--- src/rtl/mul_sched.sv ---
// Round-robin scheduler in front of one shared iterative shift-add multiplier.
// One transaction in flight; result held until the consumer accepts it.
module mul_sched #(
  parameter int unsigned WIDTH = 16,
  parameter int unsigned NREQ  = 4
) (
  input  logic                  CK,
  input  logic                  RST,
  input  logic [NREQ-1:0]       req_valid,
  output logic [NREQ-1:0]       req_ready,
  input  logic [NREQ*WIDTH-1:0] req_a,
  input  logic [NREQ*WIDTH-1:0] req_b,
  output logic                  res_valid,
  input  logic                  res_ready,
  output logic [WIDTH-1:0]      res_data,
  output logic [1:0]            res_id,
  output logic                  busy
);

  localparam int unsigned IDW = 2;

  typedef enum logic [1:0] {IDLE, RUN, DONE} state_t;

  state_t           state;
  logic [WIDTH-1:0] m1, m2, acc;
  logic [IDW-1:0]   id, last;

  logic             any;
  logic [IDW-1:0]   win, cand;
  int unsigned      idx;
  logic [WIDTH-1:0] a_sel, b_sel, acc_nxt, m2_nxt;

  // Search starts just past the last winner so every requester gets a turn.
  always_comb begin
    any  = 1'b0;
    win  = '0;
    idx  = 0;
    cand = '0;
    for (int unsigned k = 1; k <= NREQ; k++) begin
      idx  = (32'(last) + k) % NREQ;
      cand = idx[IDW-1:0];
      if (!any && req_valid[cand]) begin
        any = 1'b1;
        win = cand;
      end
    end
  end

  always_comb begin
    req_ready = '0;
    if (state == IDLE && any && !RST)
      req_ready[win] = 1'b1;
  end

  assign a_sel   = req_a[32'(win)*WIDTH +: WIDTH];
  assign b_sel   = req_b[32'(win)*WIDTH +: WIDTH];
  assign acc_nxt = m2[0] ? acc + m1 : acc;
  assign m2_nxt  = m2 >> 1;

  always_ff @(posedge CK or posedge RST) begin
    if (RST) begin
      state     <= IDLE;
      m1        <= '0;
      m2        <= '0;
      acc       <= '0;
      id        <= '0;
      last      <= IDW'(NREQ - 1);
      res_valid <= 1'b0;
      res_data  <= '0;
      res_id    <= '0;
      busy      <= 1'b0;
    end else begin
      case (state)
        IDLE: begin
          if (any) begin
            m1    <= a_sel;
            m2    <= b_sel;
            acc   <= '0;
            id    <= win;
            last  <= win;
            state <= RUN;
            busy  <= 1'b1;
          end
        end
        RUN: begin
          acc <= acc_nxt;
          m1  <= m1 << 1;
          m2  <= m2_nxt;
          // Early exit once no multiplier bits remain; b=0 still takes one cycle.
          if (m2_nxt == '0) begin
            state     <= DONE;
            res_valid <= 1'b1;
            res_data  <= acc_nxt;
            res_id    <= id;
          end
        end
        DONE: begin
          if (res_ready) begin
            state     <= IDLE;
            res_valid <= 1'b0;
            busy      <= 1'b0;
          end
        end
        default: state <= IDLE;
      endcase
    end
  end

endmodule

--- config.mk ---
export PLATFORM = asap7
export DESIGN_NAME = mul_sched
export DESIGN_NICKNAME = d
export VERILOG_FILES = /design/src/rtl/mul_sched.sv
export SDC_FILE = /design/constraint.sdc
export NUM_CORES = 1
export LEC_CHECK = 0
export BUFFER_PORTS_ARGS = -buffer_cell BUFx2_ASAP7_75t_R
export CAP_MARGIN = 25
export CORE_MARGIN = 2
export CORE_UTILIZATION = 35
export CORNER = TC
export CTS_CLUSTER_SIZE = 12
export DETAILED_ROUTE_END_ITERATION = 8
export GPL_TIMING_DRIVEN = 0
export PLACE_DENSITY_LB_ADDON = 0.3
export SETUP_SLACK_MARGIN = 40.0
export SYNTH_ARGS = -nofsm -noshare
export SYNTH_HDL_FRONTEND = slang
export SYNTH_SLANG_ARGS = --single-unit
--- constraint.sdc ---
# times in ps, capacitances in fF
create_clock -name CK -period 520 [get_ports CK]
set_input_delay 104 -clock CK [delete_from_list [all_inputs] [get_ports CK]]
set_output_delay 104 -clock CK [all_outputs]
set_load 2 [all_outputs]
=== Word level (Yosys, flattened, before mapping) ===
Cells that the tools add are included.
W data, S select, Z words.

* Latch bits: 0
* Memories kept: 0
* Bits of input ports: 135
* Bits in writable memories: 0
* Register bits after elaboration: 74
* ROM bits: 0
* Logic and storage cells: 84
* Output and inout port bits: 24

* Equal/unequal tests: 5
* $add $sub $neg: 5
* Reductions and logical operators: 21
* Div/mod/pow operators: 0
* Multiply operators: 0
* Order comparisons: 6
* Shift operators: 2
* Muxes and demuxes: 35
* Bitwise logic cells: 0

{| class="wikitable"
|+ Operators by type and width
! cell !! count
|-
| $shiftx A64 B7 Y16 || 2
|-
| $pmux W16 S2 || 3
|-
| $mux W16 || 4
|-
| $add A16 B16 Y16 || 1
|-
| $logic_not A16 Y1 || 1
|-
| $lt A2 B3 Y1 const B || 5
|-
| $mux W2 || 7
|-
| $mux W1 || 12
|-
| $reduce_and A3 Y1 || 3
|-
| $bmux W1 S2 || 4
|-
| $logic_and A1 B1 Y1 || 6
|-
| $ne A2 B2 Y1 const B || 3
|-
| $pmux W2 S3 || 1
|-
| $reduce_and A2 Y1 || 3
|-
| $reduce_bool A2 Y1 || 3
|-
| $add A2 B1 Y2 const B || 2
|-
| $add A2 B2 Y2 const B || 2
|-
| $logic_not A1 Y1 || 4
|-
| $mux W4 || 1
|-
| $pmux W1 S2 || 2
|-
| $demux W1 S2 || 1
|-
| $eq A2 B1 Y1 const B || 1
|-
| $eq A2 B2 Y1 const B || 1
|-
| $ge A2 B1 Y1 const B || 1
|-
| $logic_not A2 Y1 || 1
|}

=== Depth between registers and ports, before layout ===
Gate-level depths: netlist (run 1).

* Depth after elaboration: 18
* Depth in mapped cells: 10
* Gate-level depth less buffers: 9

=== Least setup slack after synthesis (run 1) ===
OpenSTA, ideal clock, no wires.

* Path kind: input-to-output
* From: input RST
* To: output req_ready[2]
* Setup slack: -6.1 ps
* Arrival time: 422.1 ps
* Required time: 416.0 ps
* Stages on the path: 2
* Path buffers: 0
* Cells stage by stage: INVx1 -> AND4x1

* Cells in the longest elaborated chain, start to end: 3

{| class="wikitable"
|+ RTL lines
! element !! RTL line !! RTL
|-
| from (decl) || 8 || <nowiki>input logic RST,</nowiki>
|-
| $logic_not A1 Y1 (no line) || n/a ||
|-
| $logic_and A1 B1 Y1 || 51 || <nowiki>if (state == IDLE && any && !RST)</nowiki>
|-
| $mux W4 || 51 ||
|-
| to (decl) || 10 || <nowiki>output logic [NREQ-1:0] req_ready,</nowiki>
|}

Every way passes these cells.

=== Worst setup path after layout (run 1) ===
* From: register last[1]
* To: output req_ready[1]

* Cells in the longest elaborated chain, start to end: 18
* Elaborated cells on any way between the ends: 34
* Classes of those cells: add/sub: 4; order compare: 2; mux: 19; reduce/logical: 9

{| class="wikitable"
|+ RTL lines
! element !! RTL line !! RTL
|-
| from (decl) || 26 || <nowiki>logic [IDW-1:0] id, last;</nowiki>
|-
| from (signal assigned) || 67 || <nowiki>last <= IDW'(NREQ - 1);</nowiki>
|-
| from (signal assigned) || 80 || <nowiki>last <= win;</nowiki>
|-
| $add A2 B1 Y2 || 40 || <nowiki>idx = (32'(last) + k) % NREQ;</nowiki>
|-
| $bmux W1 S2 || 42 || <nowiki>if (!any && req_valid[cand]) begin</nowiki>
|-
| $mux W1 (not written as such) || 42 ||
|-
| $mux W1 || 42 ||
|-
| $logic_not A1 Y1 || 42 ||
|-
| $logic_and A1 B1 Y1 || 42 ||
|-
| $mux W1 || 42 ||
|-
| $logic_not A1 Y1 || 42 ||
|-
| [... 2 more ...] || n/a ||
|-
| $logic_not A1 Y1 || 42 ||
|-
| $logic_and A1 B1 Y1 || 42 ||
|-
| $mux W2 || 42 ||
|-
| $lt A2 B3 Y1 (not written as such) / $ge A2 B1 Y1 (equally long branches) || 52 || <nowiki>req_ready[win] = 1'b1;</nowiki>
|-
| $logic_and A1 B1 Y1 (not written as such) || 52 ||
|-
| $mux W1 (not written as such) || 52 ||
|-
| $demux W1 S2 || 52 ||
|-
| $mux W4 (*) || 51 ||
|}

Every way passes the cells marked *; elsewhere a longest branch is shown, timed or not. The select of a mux whose other input is x is not followed.

==> impl_results.html, run 1 <==
<table>
<tr><th>Metric</th><th>Value</th></tr>
<tr><th colspan="2">STA</th></tr>
<tr><td>Final number of setup-violating endpoints</td><td>0</td></tr>
<tr><td>Final setup TNS</td><td>0 ps</td></tr>
<tr><td>Final hold violations</td><td>0</td></tr>
<tr><td>Clk_skew</td><td>5.20 ps</td></tr>
<tr><td>Worst slew margin relative to its limit</td><td>0.595</td></tr>
<tr><td>Tightest Pin Transition</td><td>129 ps</td></tr>
<tr><td>Ratio of final minimum period to clock period</td><td>0.894</td></tr>
<tr><td>Fin Hold WS</td><td>56.7 ps</td></tr>
<tr><td>Maximum achievable frequency</td><td>2150 MHz</td></tr>
<tr><td>Setup repair after global routing missed its margin</td><td>no</td></tr>
<tr><td>Crit path time final</td><td>465 ps</td></tr>
<tr><td>Worst Setup Slack, final</td><td>55.3 ps</td></tr>
<tr><td>Number of max-slew violations in the final report</td><td>0</td></tr>
<tr><th colspan="2">Critical path</th></tr>
<tr><td>Endpoint required time on the critical path</td><td>416 ps</td></tr>
<tr><td>Crit path arrival time</td><td>361 ps</td></tr>
<tr><td>Startpoint types</td><td>flop</td></tr>
<tr><td>Category of the most critical setup path</td><td>reg2out</td></tr>
<tr><td>Worst-path fanout max</td><td>10</td></tr>
<tr><td>CP Capture Type</td><td>output pin</td></tr>
<tr><th colspan="2">Run status</th></tr>
<tr><td>Result of the run</td><td>finished clean</td></tr>
<tr><th colspan="2">Job</th></tr>
<tr><td>Number of max-cap violations</td><td>0</td></tr>
<tr><th colspan="2">Placement</th></tr>
<tr><td>DP Wirelength</td><td>2030 um</td></tr>
<tr><td>Count of port buffers added during placement</td><td>157</td></tr>
<tr><td>Pre-CTS WS</td><td>55.2 ps</td></tr>
<tr><td>Routability cong.</td><td>0.563</td></tr>
<tr><th colspan="2">Clock tree</th></tr>
<tr><td>H-tree depth</td><td>3</td></tr>
<tr><td>Clock input transition at the sequential cells of the worst setup and hold paths</td><td>27 ps</td></tr>
<tr><td>TritonCTS clock tree</td><td>done</td></tr>
<tr><td>Clock tree root driver cell</td><td>BUFx4_ASAP7_75t_R</td></tr>
<tr><td>Number of buffers on the longest clock path</td><td>2</td></tr>
<tr><td>Clk sink count</td><td>74</td></tr>
<tr><td>Num CTS Buffers</td><td>9</td></tr>
<tr><td>Source-to-sink clock delay at the later pin of the worst-skew pair</td><td>67 ps</td></tr>
<tr><th colspan="2">Synthesis</th></tr>
<tr><td>Proportion of synthesized flip-flops having asynchronous set or reset</td><td>1.00</td></tr>
<tr><td>Synth Register Bits</td><td>74</td></tr>
<tr><td>Synth warn</td><td>1</td></tr>
<tr><td>Synth cell types</td><td>45</td></tr>
<tr><td>Simple-gate portion of the synthesized area</td><td>0.180</td></tr>
<tr><td>Synth top area cells</td><td>DFFASRHQNx1_ASAP7_75t_R (31%), OA211x2_ASAP7_75t_R (7.9%), NAND2x1_ASAP7_75t_R (6.6%)</td></tr>
<tr><td>Main combinational cell family by area after synthesis</td><td>compound AO/OA/AOI/OAI gates</td></tr>
<tr><td>Cell area after synthesis</td><td>91.4 um^2</td></tr>
<tr><td>Main synth FF type</td><td>DFFASRHQNx1_ASAP7_75t_R</td></tr>
<tr><td>Cell type with the highest aggregate area in the netlist</td><td>DFFASRHQNx1_ASAP7_75t_R</td></tr>
<tr><td>Fraction of the mapped netlist area in adder cells</td><td>0.0180</td></tr>
<tr><td>Cells after synthesis</td><td>725</td></tr>
<tr><td>Mapped Avg Cell Area</td><td>0.126 um^2</td></tr>
<tr><td>Fraction of synthesized cell area taken by the top area cell type</td><td>0.307</td></tr>
<tr><td>Compound-cell area share of the yosys netlist</td><td>0.323</td></tr>
<tr><td>Xor-xnor portion of the synthesized cell area</td><td>0.0630</td></tr>
<tr><td>Sequential element share of the synthesized area</td><td>0.307</td></tr>
<tr><th colspan="2">Finish</th></tr>
<tr><td>Fraction of final layout cells sized beyond drive strength 1</td><td>0.443</td></tr>
<tr><td>Total inserted antenna cells</td><td>0</td></tr>
<tr><td>Fin nets</td><td>1107</td></tr>
<tr><td>Area grow syn2layout</td><td>22.7%</td></tr>
<tr><td>Most common cell after layout, fill and taps aside</td><td>BUFx2_ASAP7_75t_R</td></tr>
<tr><td>Number of filler instances in the final layout</td><td>1397</td></tr>
<tr><td>Top library cells by usage in the layout, fill and taps aside</td><td>BUFx2_ASAP7_75t_R (194), INVx1_ASAP7_75t_R (108), DFFASRHQNx1_ASAP7_75t_R (74), TIEHIx1_ASAP7_75t_R (74), NAND2x1_ASAP7_75t_R (69)</td></tr>
<tr><th colspan="2">Drt</th></tr>
<tr><td>Total Routed Length</td><td>2480 um</td></tr>
<tr><td>Number of DRC markers in iteration 0</td><td>203</td></tr>
<tr><td>Number of design rule violations left after detail routing</td><td>0</td></tr>
<tr><td>Final routed wire length divided by cell count</td><td>2.26 um</td></tr>
<tr><td>Detailed-router iteration count before antenna repair</td><td>4</td></tr>
<tr><td>Total vias in the final route</td><td>7480</td></tr>
<tr><td>Post-DRT Antenna Nets</td><td>0</td></tr>
<tr><td>Via density per instance</td><td>6.84</td></tr>
<tr><th colspan="2">Die</th></tr>
<tr><td>Placeable core region</td><td>256 um^2</td></tr>
<tr><td>Starting density of the core</td><td>0.357</td></tr>
<tr><td>Standard-cell row count</td><td>59</td></tr>
<tr><td>Die Area</td><td>407 um^2</td></tr>
<tr><td>Total I/O pin count</td><td>159</td></tr>
<tr><td>Die X-Extent</td><td>20.2 um</td></tr>
<tr><td>Die height</td><td>20.2 um</td></tr>
<tr><th colspan="2">Power</th></tr>
<tr><td>Highest ir drop seen on vdd</td><td>4.29 mV</td></tr>
<tr><td>Leakage power</td><td>83.5 nW</td></tr>
<tr><td>Ratio of total power to cell area</td><td>12600 nW/um^2</td></tr>
<tr><th colspan="2">GRT</th></tr>
<tr><td>Global-route wire length before repair</td><td>3730 um</td></tr>
<tr><td>Final global-route overflow total</td><td>0</td></tr>
<tr><td>Via count of the first global-routing pass</td><td>6796</td></tr>
<tr><td>Total global-route track usage</td><td>0.0719</td></tr>
<tr><td>Pin count of the biggest net entering global routing</td><td>28</td></tr>
<tr><th colspan="2">Hold path</th></tr>
<tr><td>Type of the worst min-delay path</td><td>reg2reg</td></tr>
</table>
power by group:
| group | switching, W | leakage [nW] | internal, W |
|---|---|---|---|
| registers | 0.0000629 | 12.2 | 0.000254 |
| clock network | 0.0000651 | 1.99 | 0.0000459 |
| logic | 0.000494 | 69.3 | 0.000497 |
routing by layer:
layer | GRT usage | routed length, um
M3 | 0.131 | 1090
M7 | 0 | 0
M6 | 0 | 0
M2 | 0.155 | 912
M4 | 0.0497 | 384
M5 | 0.0199 | 91
layout make-up:
type                       instances  area [um^2]  area share
clock inverter                     5        0.452     0.00403
timing repair buffer             162         12.3       0.110
tie                               74         3.24      0.0288
inverter                         109         4.78      0.0426
tap                              118         3.44      0.0307
buffer                            59         5.31      0.0473
clock buffer                      11         1.20      0.0107
sequential                        74         28.1       0.250
multi-input combinational        482         53.4       0.476
cell usage after synthesis (2+ instances only):
cell	n
OA21x2_ASAP7_75t_R	43
NOR2x1_ASAP7_75t_R	20
AND4x1_ASAP7_75t_R	6
OAI22x1_ASAP7_75t_R	21
AO22x1_ASAP7_75t_R	2
MAJx2_ASAP7_75t_R	11
AO21x2_ASAP7_75t_R	3
AOI221x1_ASAP7_75t_R	2
OA221x2_ASAP7_75t_R	2
OR2x2_ASAP7_75t_R	17
BUFx6f_ASAP7_75t_R	7
AOI21x1_ASAP7_75t_R	8
OA211x2_ASAP7_75t_R	62
NAND2x1_ASAP7_75t_R	69
AND2x2_ASAP7_75t_R	22
XNOR2x1_ASAP7_75t_R	8
XNOR2x2_ASAP7_75t_R	10
AO32x1_ASAP7_75t_R	3
NAND3x1_ASAP7_75t_R	4
BUFx3_ASAP7_75t_R	8
DFFASRHQNx1_ASAP7_75t_R	74
OAI21x1_ASAP7_75t_R	32
XOR2x2_ASAP7_75t_R	15
OR4x1_ASAP7_75t_R	6
OR3x1_ASAP7_75t_R	16
INVx1_ASAP7_75t_R	109
AO31x2_ASAP7_75t_R	2
AO221x1_ASAP7_75t_R	12
AO21x1_ASAP7_75t_R	54
AO211x2_ASAP7_75t_R	2
BUFx2_ASAP7_75t_R	38
BUFx4f_ASAP7_75t_R	6
XOR2x1_ASAP7_75t_R	2
AND3x1_ASAP7_75t_R	18
kinds of logic after synthesis:
kind of cell    Yosys count
compound gates          254
xor+xnor                 35
fa+ha+maj                12
buf+inv                 168
flops                    74
other cells               1
simple gates            181
through the flow:
step,utilization,cells,total power [W],area [um^2]
global placement,0.427,1073,0.00130,110
global route,0.438,1094,0.00148,112
finish,0.438,1094,0.00142,112
CTS,0.437,1094,0.00142,112
floorplan,-,798,0.00116,94.7
detailed placement,0.430,1075,0.00131,110
critical path, cell delays in order (launching register included):
cell                     delay, ps
DFFASRHQNx1_ASAP7_75t_R         77
AO21x1_ASAP7_75t_R              29
OA211x2_ASAP7_75t_R             37
BUFx4f_ASAP7_75t_R              26
BUFx4f_ASAP7_75t_R              25
BUFx4f_ASAP7_75t_R              26
OR4x1_ASAP7_75t_R               39
INVx1_ASAP7_75t_R                9
BUFx2_ASAP7_75t_R               21
state kept, by name, summed over array words and instances (netlist names):
name	count
res_id	2
acc	16
last	2
state	2
m1	16
id	2
busy	1
res_data	16
m2	16
res_valid	1
final timing paths:
| kind | start | to | cells after the start | slack [ps] |
|---|---|---|---|---|
| min | res_valid$_DFFE_PP0P_ | res_valid$_DFFE_PP0P_ | 1 | 57 |
| max reg2reg | m1[0]$_DFFE_PP0P_ | acc[10]$_DFFE_PP0P_ | 9 | 125 |
| max | last[1]$_DFFE_PP1P_ | req_ready[1] | 8 | 55 |
| min reg2reg | res_valid$_DFFE_PP0P_ | res_valid$_DFFE_PP0P_ | 1 | 57 |
| min in group asynchronous | RST | busy$_DFFE_PP0P_ | 2 | 63 |
| max in group asynchronous | RST | res_data[1]$_DFFE_PP0P_ | 4 | 339 |
repair_timing:
item / CTS / global route
endpoints found under the setup margin: 2 / 2
setup buffers: 3 / 0
gates resized for setup: 1 / 4
hold buffers: 0 / 0
pin swaps: 0 / 0
gates cloned: 0 / 0
Power figures use the tool's default switching activity.
==> run 2, diff against run 1 <==
CORE_UTILIZATION = 30   (was 35)
==> run 2 against run 1 <==
  * Sequential power about the same
  * Routed wire length increased by 6.5%
  * Core utilization is 6.3 points lower
  * Clock skew about the same
  * Largest cell class unchanged
  * Largest power group unchanged
==> impl_results.html, run 2 (synthesis results as in run 1) <==
<table>
<tr><th>Metric</th><th>Value</th></tr>
<tr><th colspan="2">Critical path</th></tr>
<tr><td>CP Capture Type</td><td>output pin</td></tr>
<tr><td>Reg-to-reg critical path startpoint</td><td>m1[0]$_DFFE_PP0P_</td></tr>
<tr><td>Timing startpoint of the critical path</td><td>last[1]$_DFFE_PP1P_</td></tr>
<tr><td>Cell seen most often among critical-path stages</td><td>BUFx3_ASAP7_75t_R</td></tr>
<tr><td>Crit path arrival time</td><td>362 ps</td></tr>
<tr><td>Endpoint required time on the critical path</td><td>416 ps</td></tr>
<tr><td>Critical path cell sequence</td><td>AO21x1 &gt; OA211x2 &gt; BUFx3 &gt; BUFx3 &gt; BUFx6f &gt; OR4x1 &gt; INVx1 &gt; BUFx2</td></tr>
<tr><td>CP max stage delay</td><td>77 ps</td></tr>
<tr><td>Startpoint types</td><td>flop</td></tr>
<tr><td>Slowest stage cell, crit path</td><td>DFFASRHQNx1_ASAP7_75t_R</td></tr>
<tr><td>Category of the most critical setup path</td><td>reg2out</td></tr>
<tr><td>Worst-path fanout max</td><td>10</td></tr>
<tr><th colspan="2">Finish</th></tr>
<tr><td>Area grow syn2layout</td><td>23.1%</td></tr>
<tr><td>Number of non-filler instances in the completed layout</td><td>1105</td></tr>
<tr><td>Most common cell after layout, fill and taps aside</td><td>BUFx2_ASAP7_75t_R</td></tr>
<tr><td>Top library cells by usage in the layout, fill and taps aside</td><td>BUFx2_ASAP7_75t_R (193), INVx1_ASAP7_75t_R (108), DFFASRHQNx1_ASAP7_75t_R (74), TIEHIx1_ASAP7_75t_R (74), NAND2x1_ASAP7_75t_R (69)</td></tr>
<tr><td>Total inserted antenna cells</td><td>0</td></tr>
<tr><td>Fraction of final layout cells sized beyond drive strength 1</td><td>0.443</td></tr>
<tr><td>Fin nets</td><td>1108</td></tr>
<tr><th colspan="2">Die</th></tr>
<tr><td>Placeable core region</td><td>300 um^2</td></tr>
<tr><td>Die height</td><td>21.5 um</td></tr>
<tr><td>Die X-Extent</td><td>21.5 um</td></tr>
<tr><td>Starting density of the core</td><td>0.304</td></tr>
<tr><td>Standard-cell row count</td><td>64</td></tr>
<tr><td>Total I/O pin count</td><td>159</td></tr>
<tr><td>Die Area</td><td>460 um^2</td></tr>
<tr><th colspan="2">Power</th></tr>
<tr><td>Switching pwr</td><td>0.000631 W</td></tr>
<tr><td>Ratio of total power to cell area</td><td>12700 nW/um^2</td></tr>
<tr><td>Portion of total power attributed to the clock network</td><td>0.082</td></tr>
<tr><td>Design internal power</td><td>0.000803 W</td></tr>
<tr><td>Highest ir drop seen on vdd</td><td>2.69 mV</td></tr>
<tr><td>Net switching share of the total power</td><td>0.440</td></tr>
<tr><td>Leakage power</td><td>83.7 nW</td></tr>
<tr><td>Combinational power share</td><td>0.697</td></tr>
<tr><td>Proportion of power drawn by flip-flops and latches</td><td>0.221</td></tr>
<tr><th colspan="2">Drt</th></tr>
<tr><td>Number of DRC markers in iteration 0</td><td>196</td></tr>
<tr><td>Number of design rule violations left after detail routing</td><td>0</td></tr>
<tr><td>Via density per instance</td><td>6.76</td></tr>
<tr><td>Total vias in the final route</td><td>7472</td></tr>
<tr><td>Total Routed Length</td><td>2640 um</td></tr>
<tr><td>Post-DRT Antenna Nets</td><td>0</td></tr>
<tr><td>Detailed-router iteration count before antenna repair</td><td>4</td></tr>
<tr><td>Final routed wire length divided by cell count</td><td>2.39 um</td></tr>
<tr><th colspan="2">Clock tree</th></tr>
<tr><td>Num CTS Buffers</td><td>9</td></tr>
<tr><td>Number of buffers on the longest clock path</td><td>2</td></tr>
<tr><td>TritonCTS clock tree</td><td>done</td></tr>
<tr><td>Clock input transition at the sequential cells of the worst setup and hold paths</td><td>27 ps</td></tr>
<tr><td>Source-to-sink clock delay at the later pin of the worst-skew pair</td><td>68 ps</td></tr>
<tr><td>Number of buffers inserted by hold repair at cts</td><td>0</td></tr>
<tr><td>H-tree depth</td><td>3</td></tr>
<tr><td>Clk sink count</td><td>74</td></tr>
<tr><td>Clock tree root driver cell</td><td>BUFx4_ASAP7_75t_R</td></tr>
<tr><th colspan="2">Hold path</th></tr>
<tr><td>Type of the worst min-delay path</td><td>reg2reg</td></tr>
<tr><td>Hold_sp</td><td>busy$_DFFE_PP0P_</td></tr>
<tr><th colspan="2">STA</th></tr>
<tr><td>Tightest Pin Transition</td><td>137 ps</td></tr>
<tr><td>Final hold violations</td><td>0</td></tr>
<tr><td>Final number of setup-violating endpoints</td><td>0</td></tr>
<tr><td>Clk_skew</td><td>5.23 ps</td></tr>
<tr><td>Maximum achievable frequency</td><td>2150 MHz</td></tr>
<tr><td>Number of max-slew violations in the final report</td><td>0</td></tr>
<tr><td>Ratio of final minimum period to clock period</td><td>0.895</td></tr>
<tr><td>Setup repair after global routing missed its margin</td><td>no</td></tr>
<tr><td>Crit path time final</td><td>466 ps</td></tr>
<tr><td>Final setup TNS</td><td>0 ps</td></tr>
<tr><td>Worst slew margin relative to its limit</td><td>0.572</td></tr>
<tr><th colspan="2">GRT</th></tr>
<tr><td>Final global-route overflow total</td><td>0</td></tr>
<tr><td>Via count of the first global-routing pass</td><td>6771</td></tr>
<tr><td>Pin count of the biggest net entering global routing</td><td>31</td></tr>
<tr><td>Global-route wire length before repair</td><td>3910 um</td></tr>
<tr><td>Total global-route track usage</td><td>0.0684</td></tr>
<tr><th colspan="2">Placement</th></tr>
<tr><td>Cells after DPL</td><td>1085</td></tr>
<tr><td>DP Wirelength</td><td>2160 um</td></tr>
<tr><td>Routability cong.</td><td>0.569</td></tr>
<tr><td>Count of port buffers added during placement</td><td>157</td></tr>
<tr><th colspan="2">Run status</th></tr>
<tr><td>Result of the run</td><td>finished clean</td></tr>
<tr><th colspan="2">Job</th></tr>
<tr><td>Number of max-cap violations</td><td>0</td></tr>
</table>
## run 2: area by class of cell
type / instances / area [um^2]
Buffer: 59 / 5.28
Clock buffer: 11 / 1.33
Clock inverter: 5 / 0.423
Fill cell: 1563 / 188
Inverter: 109 / 4.78
Multi-Input combinational cell: 482 / 53.4
Sequential cell: 74 / 28.1
Tap cell: 128 / 3.73
Tie cell: 74 / 3.24
Timing Repair Buffer: 163 / 12.4
## run 2: critical path, delay by kind of cell, from the launching register on
family	cells	cell delay (ps)
compound gates	2	60
buf+inv	5	113
flops	1	77
simple gates	1	38
## run 2: power groups by stage
| stage | Clock (W) | Combinational, W | Sequential [W] |
|---|---|---|---|
| global placement | 0 | 0.000989 | 0.000323 |
| CTS | 0.000119 | 0.00101 | 0.000317 |
| global route | 0.000124 | 0.00105 | 0.000322 |
| floorplan | 0 | 0.000843 | 0.000314 |
| finish | 0.000117 | 0.00100 | 0.000317 |
| detailed placement | 0 | 0.000995 | 0.000324 |
## run 2: worst paths after layout
kind / end / slack [ps] / cells past startpoint
setup / recovery: req_ready[1] / 54 / 8
hold / removal: busy$_DFFE_PP0P_ / 56 / 1
setup reg to reg: acc[10]$_DFFE_PP0P_ / 124 / 9
hold reg to reg: busy$_DFFE_PP0P_ / 56 / 1
max in group asynchronous: res_data[13]$_DFFE_PP0P_ / 356 / 3
min in group asynchronous: m2[2]$_DFFE_PP0P_ / 63 / 2
## run 2: per-stage QoR
step	total power [W]	area [um^2]	util	hold WS, ps	worst slack [ps]
2_1_floorplan	0.00116	94.7	-	55.0	104
3_3_place_gp	0.00131	110	0.366	57.2	52.6
3_5_place_dp	0.00132	110	0.367	57.4	56.8
4_1_cts	0.00144	113	0.374	55.3	40.8
5_1_grt	0.00150	113	0.375	56.2	41.5
6_report	0.00143	113	0.375	56.3	54.5
## run 2: repair_timing
action / 4_1_cts / 5_1_grt
setup buffers: 4 / 0
endpoints found under the setup margin: 2 / 2
resized for setup: 0 / 4
## run 2: per-layer routing
metal | GRT usage | routed length [um]
M5 | 0.0189 | 97
M2 | 0.140 | 968
M3 | 0.132 | 1220
M4 | 0.0438 | 353
M6 | 0 | 0
M7 | 0 | 0
==> run 3, diff against run 2 <==
CELL_PAD_IN_SITES_DETAIL_PLACEMENT = 1   (was unset)
CELL_PAD_IN_SITES_GLOBAL_PLACEMENT = 2   (was unset)
PLACE_DENSITY = 0.72   (was unset)
PLACE_DENSITY_LB_ADDON = unset   (was 0.3)
==> run 3 against run 2 <==
  * Global-route usage rose by 0.41 points
  * Sequential share of layout area about the same
  * Worst hold slack lost 6.0 ps
  * Fmax increased by 0.60%
  * Clock skew decreased by 0.15 ps
  * Critical path depth stayed put
  * Cell count is 0.27% lower
  * Critical path type unchanged
  * Largest power group unchanged
==> impl_results.html, run 3 (synthesis results as in run 1) <==
<table>
<tr><th>Metric</th><th>Value</th></tr>
<tr><th colspan="2">Run status</th></tr>
<tr><td>Result of the run</td><td>finished clean</td></tr>
<tr><th colspan="2">Clock tree</th></tr>
<tr><td>Num CTS Buffers</td><td>9</td></tr>
<tr><td>Clk sink count</td><td>74</td></tr>
<tr><td>Clock tree root driver cell</td><td>BUFx4_ASAP7_75t_R</td></tr>
<tr><td>Source-to-sink clock delay at the later pin of the worst-skew pair</td><td>65 ps</td></tr>
<tr><td>Number of buffers on the longest clock path</td><td>2</td></tr>
<tr><td>TritonCTS clock tree</td><td>done</td></tr>
<tr><td>H-tree depth</td><td>3</td></tr>
<tr><td>Clock input transition at the sequential cells of the worst setup and hold paths</td><td>24 ps</td></tr>
<tr><th colspan="2">Die</th></tr>
<tr><td>Standard-cell row count</td><td>64</td></tr>
<tr><td>Placeable core region</td><td>300 um^2</td></tr>
<tr><td>Die X-Extent</td><td>21.5 um</td></tr>
<tr><td>Die height</td><td>21.5 um</td></tr>
<tr><td>Total I/O pin count</td><td>159</td></tr>
<tr><td>Die Area</td><td>460 um^2</td></tr>
<tr><td>Starting density of the core</td><td>0.304</td></tr>
<tr><th colspan="2">STA</th></tr>
<tr><td>Number of max-slew violations in the final report</td><td>0</td></tr>
<tr><td>Clk_skew</td><td>5.07 ps</td></tr>
<tr><td>Fin Hold WS</td><td>50.3 ps</td></tr>
<tr><td>Setup repair after global routing missed its margin</td><td>no</td></tr>
<tr><td>Ratio of final minimum period to clock period</td><td>0.890</td></tr>
<tr><td>Final hold violations</td><td>0</td></tr>
<tr><td>Worst slew margin relative to its limit</td><td>0.750</td></tr>
<tr><td>Final setup TNS</td><td>0 ps</td></tr>
<tr><td>Maximum achievable frequency</td><td>2160 MHz</td></tr>
<tr><td>Final number of setup-violating endpoints</td><td>0</td></tr>
<tr><td>Tightest Pin Transition</td><td>80.0 ps</td></tr>
<tr><td>Crit path time final</td><td>463 ps</td></tr>
<tr><th colspan="2">Drt</th></tr>
<tr><td>Highest routed metal layer</td><td>M5</td></tr>
<tr><td>Number of DRC markers in iteration 0</td><td>180</td></tr>
<tr><td>WL M4</td><td>317 um</td></tr>
<tr><td>Detailed-routing wirelength on M2</td><td>1110 um</td></tr>
<tr><td>Number of design rule violations left after detail routing</td><td>0</td></tr>
<tr><td>Total Routed Length</td><td>2770 um</td></tr>
<tr><td>Via density per instance</td><td>6.70</td></tr>
<tr><td>Total vias in the final route</td><td>7386</td></tr>
<tr><td>M3 wire length</td><td>1220 um</td></tr>
<tr><td>Final routed wire length divided by cell count</td><td>2.51 um</td></tr>
<tr><td>Detailed-router iteration count before antenna repair</td><td>4</td></tr>
<tr><td>Post-DRT Antenna Nets</td><td>0</td></tr>
<tr><th colspan="2">Critical path</th></tr>
<tr><td>Reg2Reg Setup Slack</td><td>126 ps</td></tr>
<tr><td>Reg2reg path depth</td><td>9</td></tr>
<tr><td>Endpoint required time on the critical path</td><td>416 ps</td></tr>
<tr><td>CP max stage delay</td><td>75 ps</td></tr>
<tr><td>Critical path cell sequence</td><td>BUFx3 &gt; NAND2x1 &gt; OA211x2 &gt; OA21x2 &gt; BUFx3 &gt; OR4x1 &gt; INVx1 &gt; BUFx2</td></tr>
<tr><td>Cell seen most often among critical-path stages</td><td>BUFx3_ASAP7_75t_R</td></tr>
<tr><td>Worst-path fanout max</td><td>10</td></tr>
<tr><td>FF-to-FF End</td><td>acc[10]$_DFFE_PP0P_</td></tr>
<tr><td>Reg-to-reg critical path startpoint</td><td>acc[1]$_DFFE_PP0P_</td></tr>
<tr><td>Category of the most critical setup path</td><td>reg2out</td></tr>
<tr><td>CP Capture Type</td><td>output pin</td></tr>
<tr><td>Slowest stage cell, crit path</td><td>DFFASRHQNx1_ASAP7_75t_R</td></tr>
<tr><td>Buffers &amp; Inverters on Critical Path</td><td>4</td></tr>
<tr><td>Crit-path leading delay family</td><td>buffers and inverters</td></tr>
<tr><td>Crit path arrival time</td><td>359 ps</td></tr>
<tr><td>Startpoint types</td><td>flop</td></tr>
<tr><td>Timing startpoint of the critical path</td><td>last[0]$_DFFE_PP1P_</td></tr>
<tr><th colspan="2">Power</th></tr>
<tr><td>Proportion of power drawn by flip-flops and latches</td><td>0.223</td></tr>
<tr><td>Portion of total power attributed to the clock network</td><td>0.080</td></tr>
<tr><td>Ratio of total power to cell area</td><td>12700 nW/um^2</td></tr>
<tr><td>Net switching share of the total power</td><td>0.436</td></tr>
<tr><td>Tot Pwr</td><td>0.00143 W</td></tr>
<tr><td>Design internal power</td><td>0.000807 W</td></tr>
<tr><td>Switching pwr</td><td>0.000623 W</td></tr>
<tr><td>Highest ir drop seen on vdd</td><td>2.28 mV</td></tr>
<tr><td>Leakage power</td><td>83.6 nW</td></tr>
<tr><td>Combinational power share</td><td>0.697</td></tr>
<tr><th colspan="2">Placement</th></tr>
<tr><td>DP Wirelength</td><td>2300 um</td></tr>
<tr><td>Cells after DPL</td><td>1085</td></tr>
<tr><td>Count of port buffers added during placement</td><td>157</td></tr>
<tr><td>Placed Instance Area</td><td>110 um^2</td></tr>
<tr><td>Routability cong.</td><td>0.558</td></tr>
<tr><th colspan="2">Finish</th></tr>
<tr><td>Fraction of final layout cells sized beyond drive strength 1</td><td>0.441</td></tr>
<tr><td>Final design instance area without fill</td><td>113 um^2</td></tr>
<tr><td>Area grow syn2layout</td><td>23.1%</td></tr>
<tr><td>Top library cells by usage in the layout, fill and taps aside</td><td>BUFx2_ASAP7_75t_R (194), INVx1_ASAP7_75t_R (108), DFFASRHQNx1_ASAP7_75t_R (74), TIEHIx1_ASAP7_75t_R (74), NAND2x1_ASAP7_75t_R (69)</td></tr>
<tr><td>Number of non-filler instances in the completed layout</td><td>1102</td></tr>
<tr><td>Total inserted antenna cells</td><td>0</td></tr>
<tr><td>Most common cell after layout, fill and taps aside</td><td>BUFx2_ASAP7_75t_R</td></tr>
<tr><td>Fin nets</td><td>1107</td></tr>
<tr><th colspan="2">Hold path</th></tr>
<tr><td>Type of the worst min-delay path</td><td>in2async</td></tr>
<tr><th colspan="2">GRT</th></tr>
<tr><td>Via count of the first global-routing pass</td><td>7063</td></tr>
<tr><td>Pin count of the biggest net entering global routing</td><td>33</td></tr>
<tr><td>Global-route wire length before repair</td><td>4140 um</td></tr>
<tr><td>Final global-route overflow total</td><td>0</td></tr>
<tr><td>Total global-route track usage</td><td>0.0726</td></tr>
<tr><th colspan="2">Job</th></tr>
<tr><td>Number of max-cap violations</td><td>0</td></tr>
</table>
run 3: repair_timing:
| action | 4_1_cts | 5_1_grt |
|---|---|---|
| setup buffers | 3 | 0 |
| hold buffers | 0 | 0 |
| setup endpoints to repair | 2 | 2 |
| resized for setup | 1 | 4 |
run 3: cell type report:
class | instances | area [um^2]
clock inverters | 1 | 0.0875
repair buffers | 162 | 12.3
inverters | 109 | 4.80
fillers | 1900 | 188
clock buffers | 13 | 1.57
multi-input cells | 482 | 53.4
plain buffers | 59 | 5.31
tie cells | 74 | 3.24
flip-flops and latches | 74 | 28.1
well taps | 128 | 3.73
run 3: metrics by stage:
step | worst slack (ps) | utilization
after floorplan | 104 | -
after global placement | 48.6 | 0.366
after detailed placement | 53.5 | 0.368
after CTS | 45.1 | 0.374
after global routing | 42.3 | 0.375
final | 57.3 | 0.375
run 3: routing by layer:
metal  up-vias  global-route usage
M2        4084               0.156
M6           0                   0
M7           -                   0
M1        2885                   -
M5           0              0.0244
M3         333               0.134
M4          84              0.0429
run 3: how the worst max path moves through the flow:
stage	endpoint	slack (ps)	depth (start not counted)
after floorplan	req_ready[0]	104	8
after global placement	req_ready[2]	49	4
after detailed placement	req_ready[0]	54	9
after CTS	req_ready[0]	45	8
after global routing	req_ready[1]	42	8
final	req_ready[1]	57	8
run 3: worst reg2reg max path, stage by stage (launching register included):
cell and delay [ps]:
DFFASRHQNx1_ASAP7_75t_R 75, INVx1_ASAP7_75t_R 27, FAx1_ASAP7_75t_R 32, MAJx2_ASAP7_75t_R 38, OA211x2_ASAP7_75t_R 41, OR3x1_ASAP7_75t_R 36
OA221x2_ASAP7_75t_R 40, XOR2x2_ASAP7_75t_R 40, AO31x2_ASAP7_75t_R 21, OA31x2_ASAP7_75t_R 27
run 3: power by group through the flow:
stage	clock network, W	logic (W)	registers, W
finish	0.000115	0.000997	0.000319
global route	0.000122	0.00105	0.000324
CTS	0.000117	0.00101	0.000319
detailed placement	0	0.000999	0.000326
global placement	0	0.000992	0.000325
floorplan	0	0.000843	0.000314
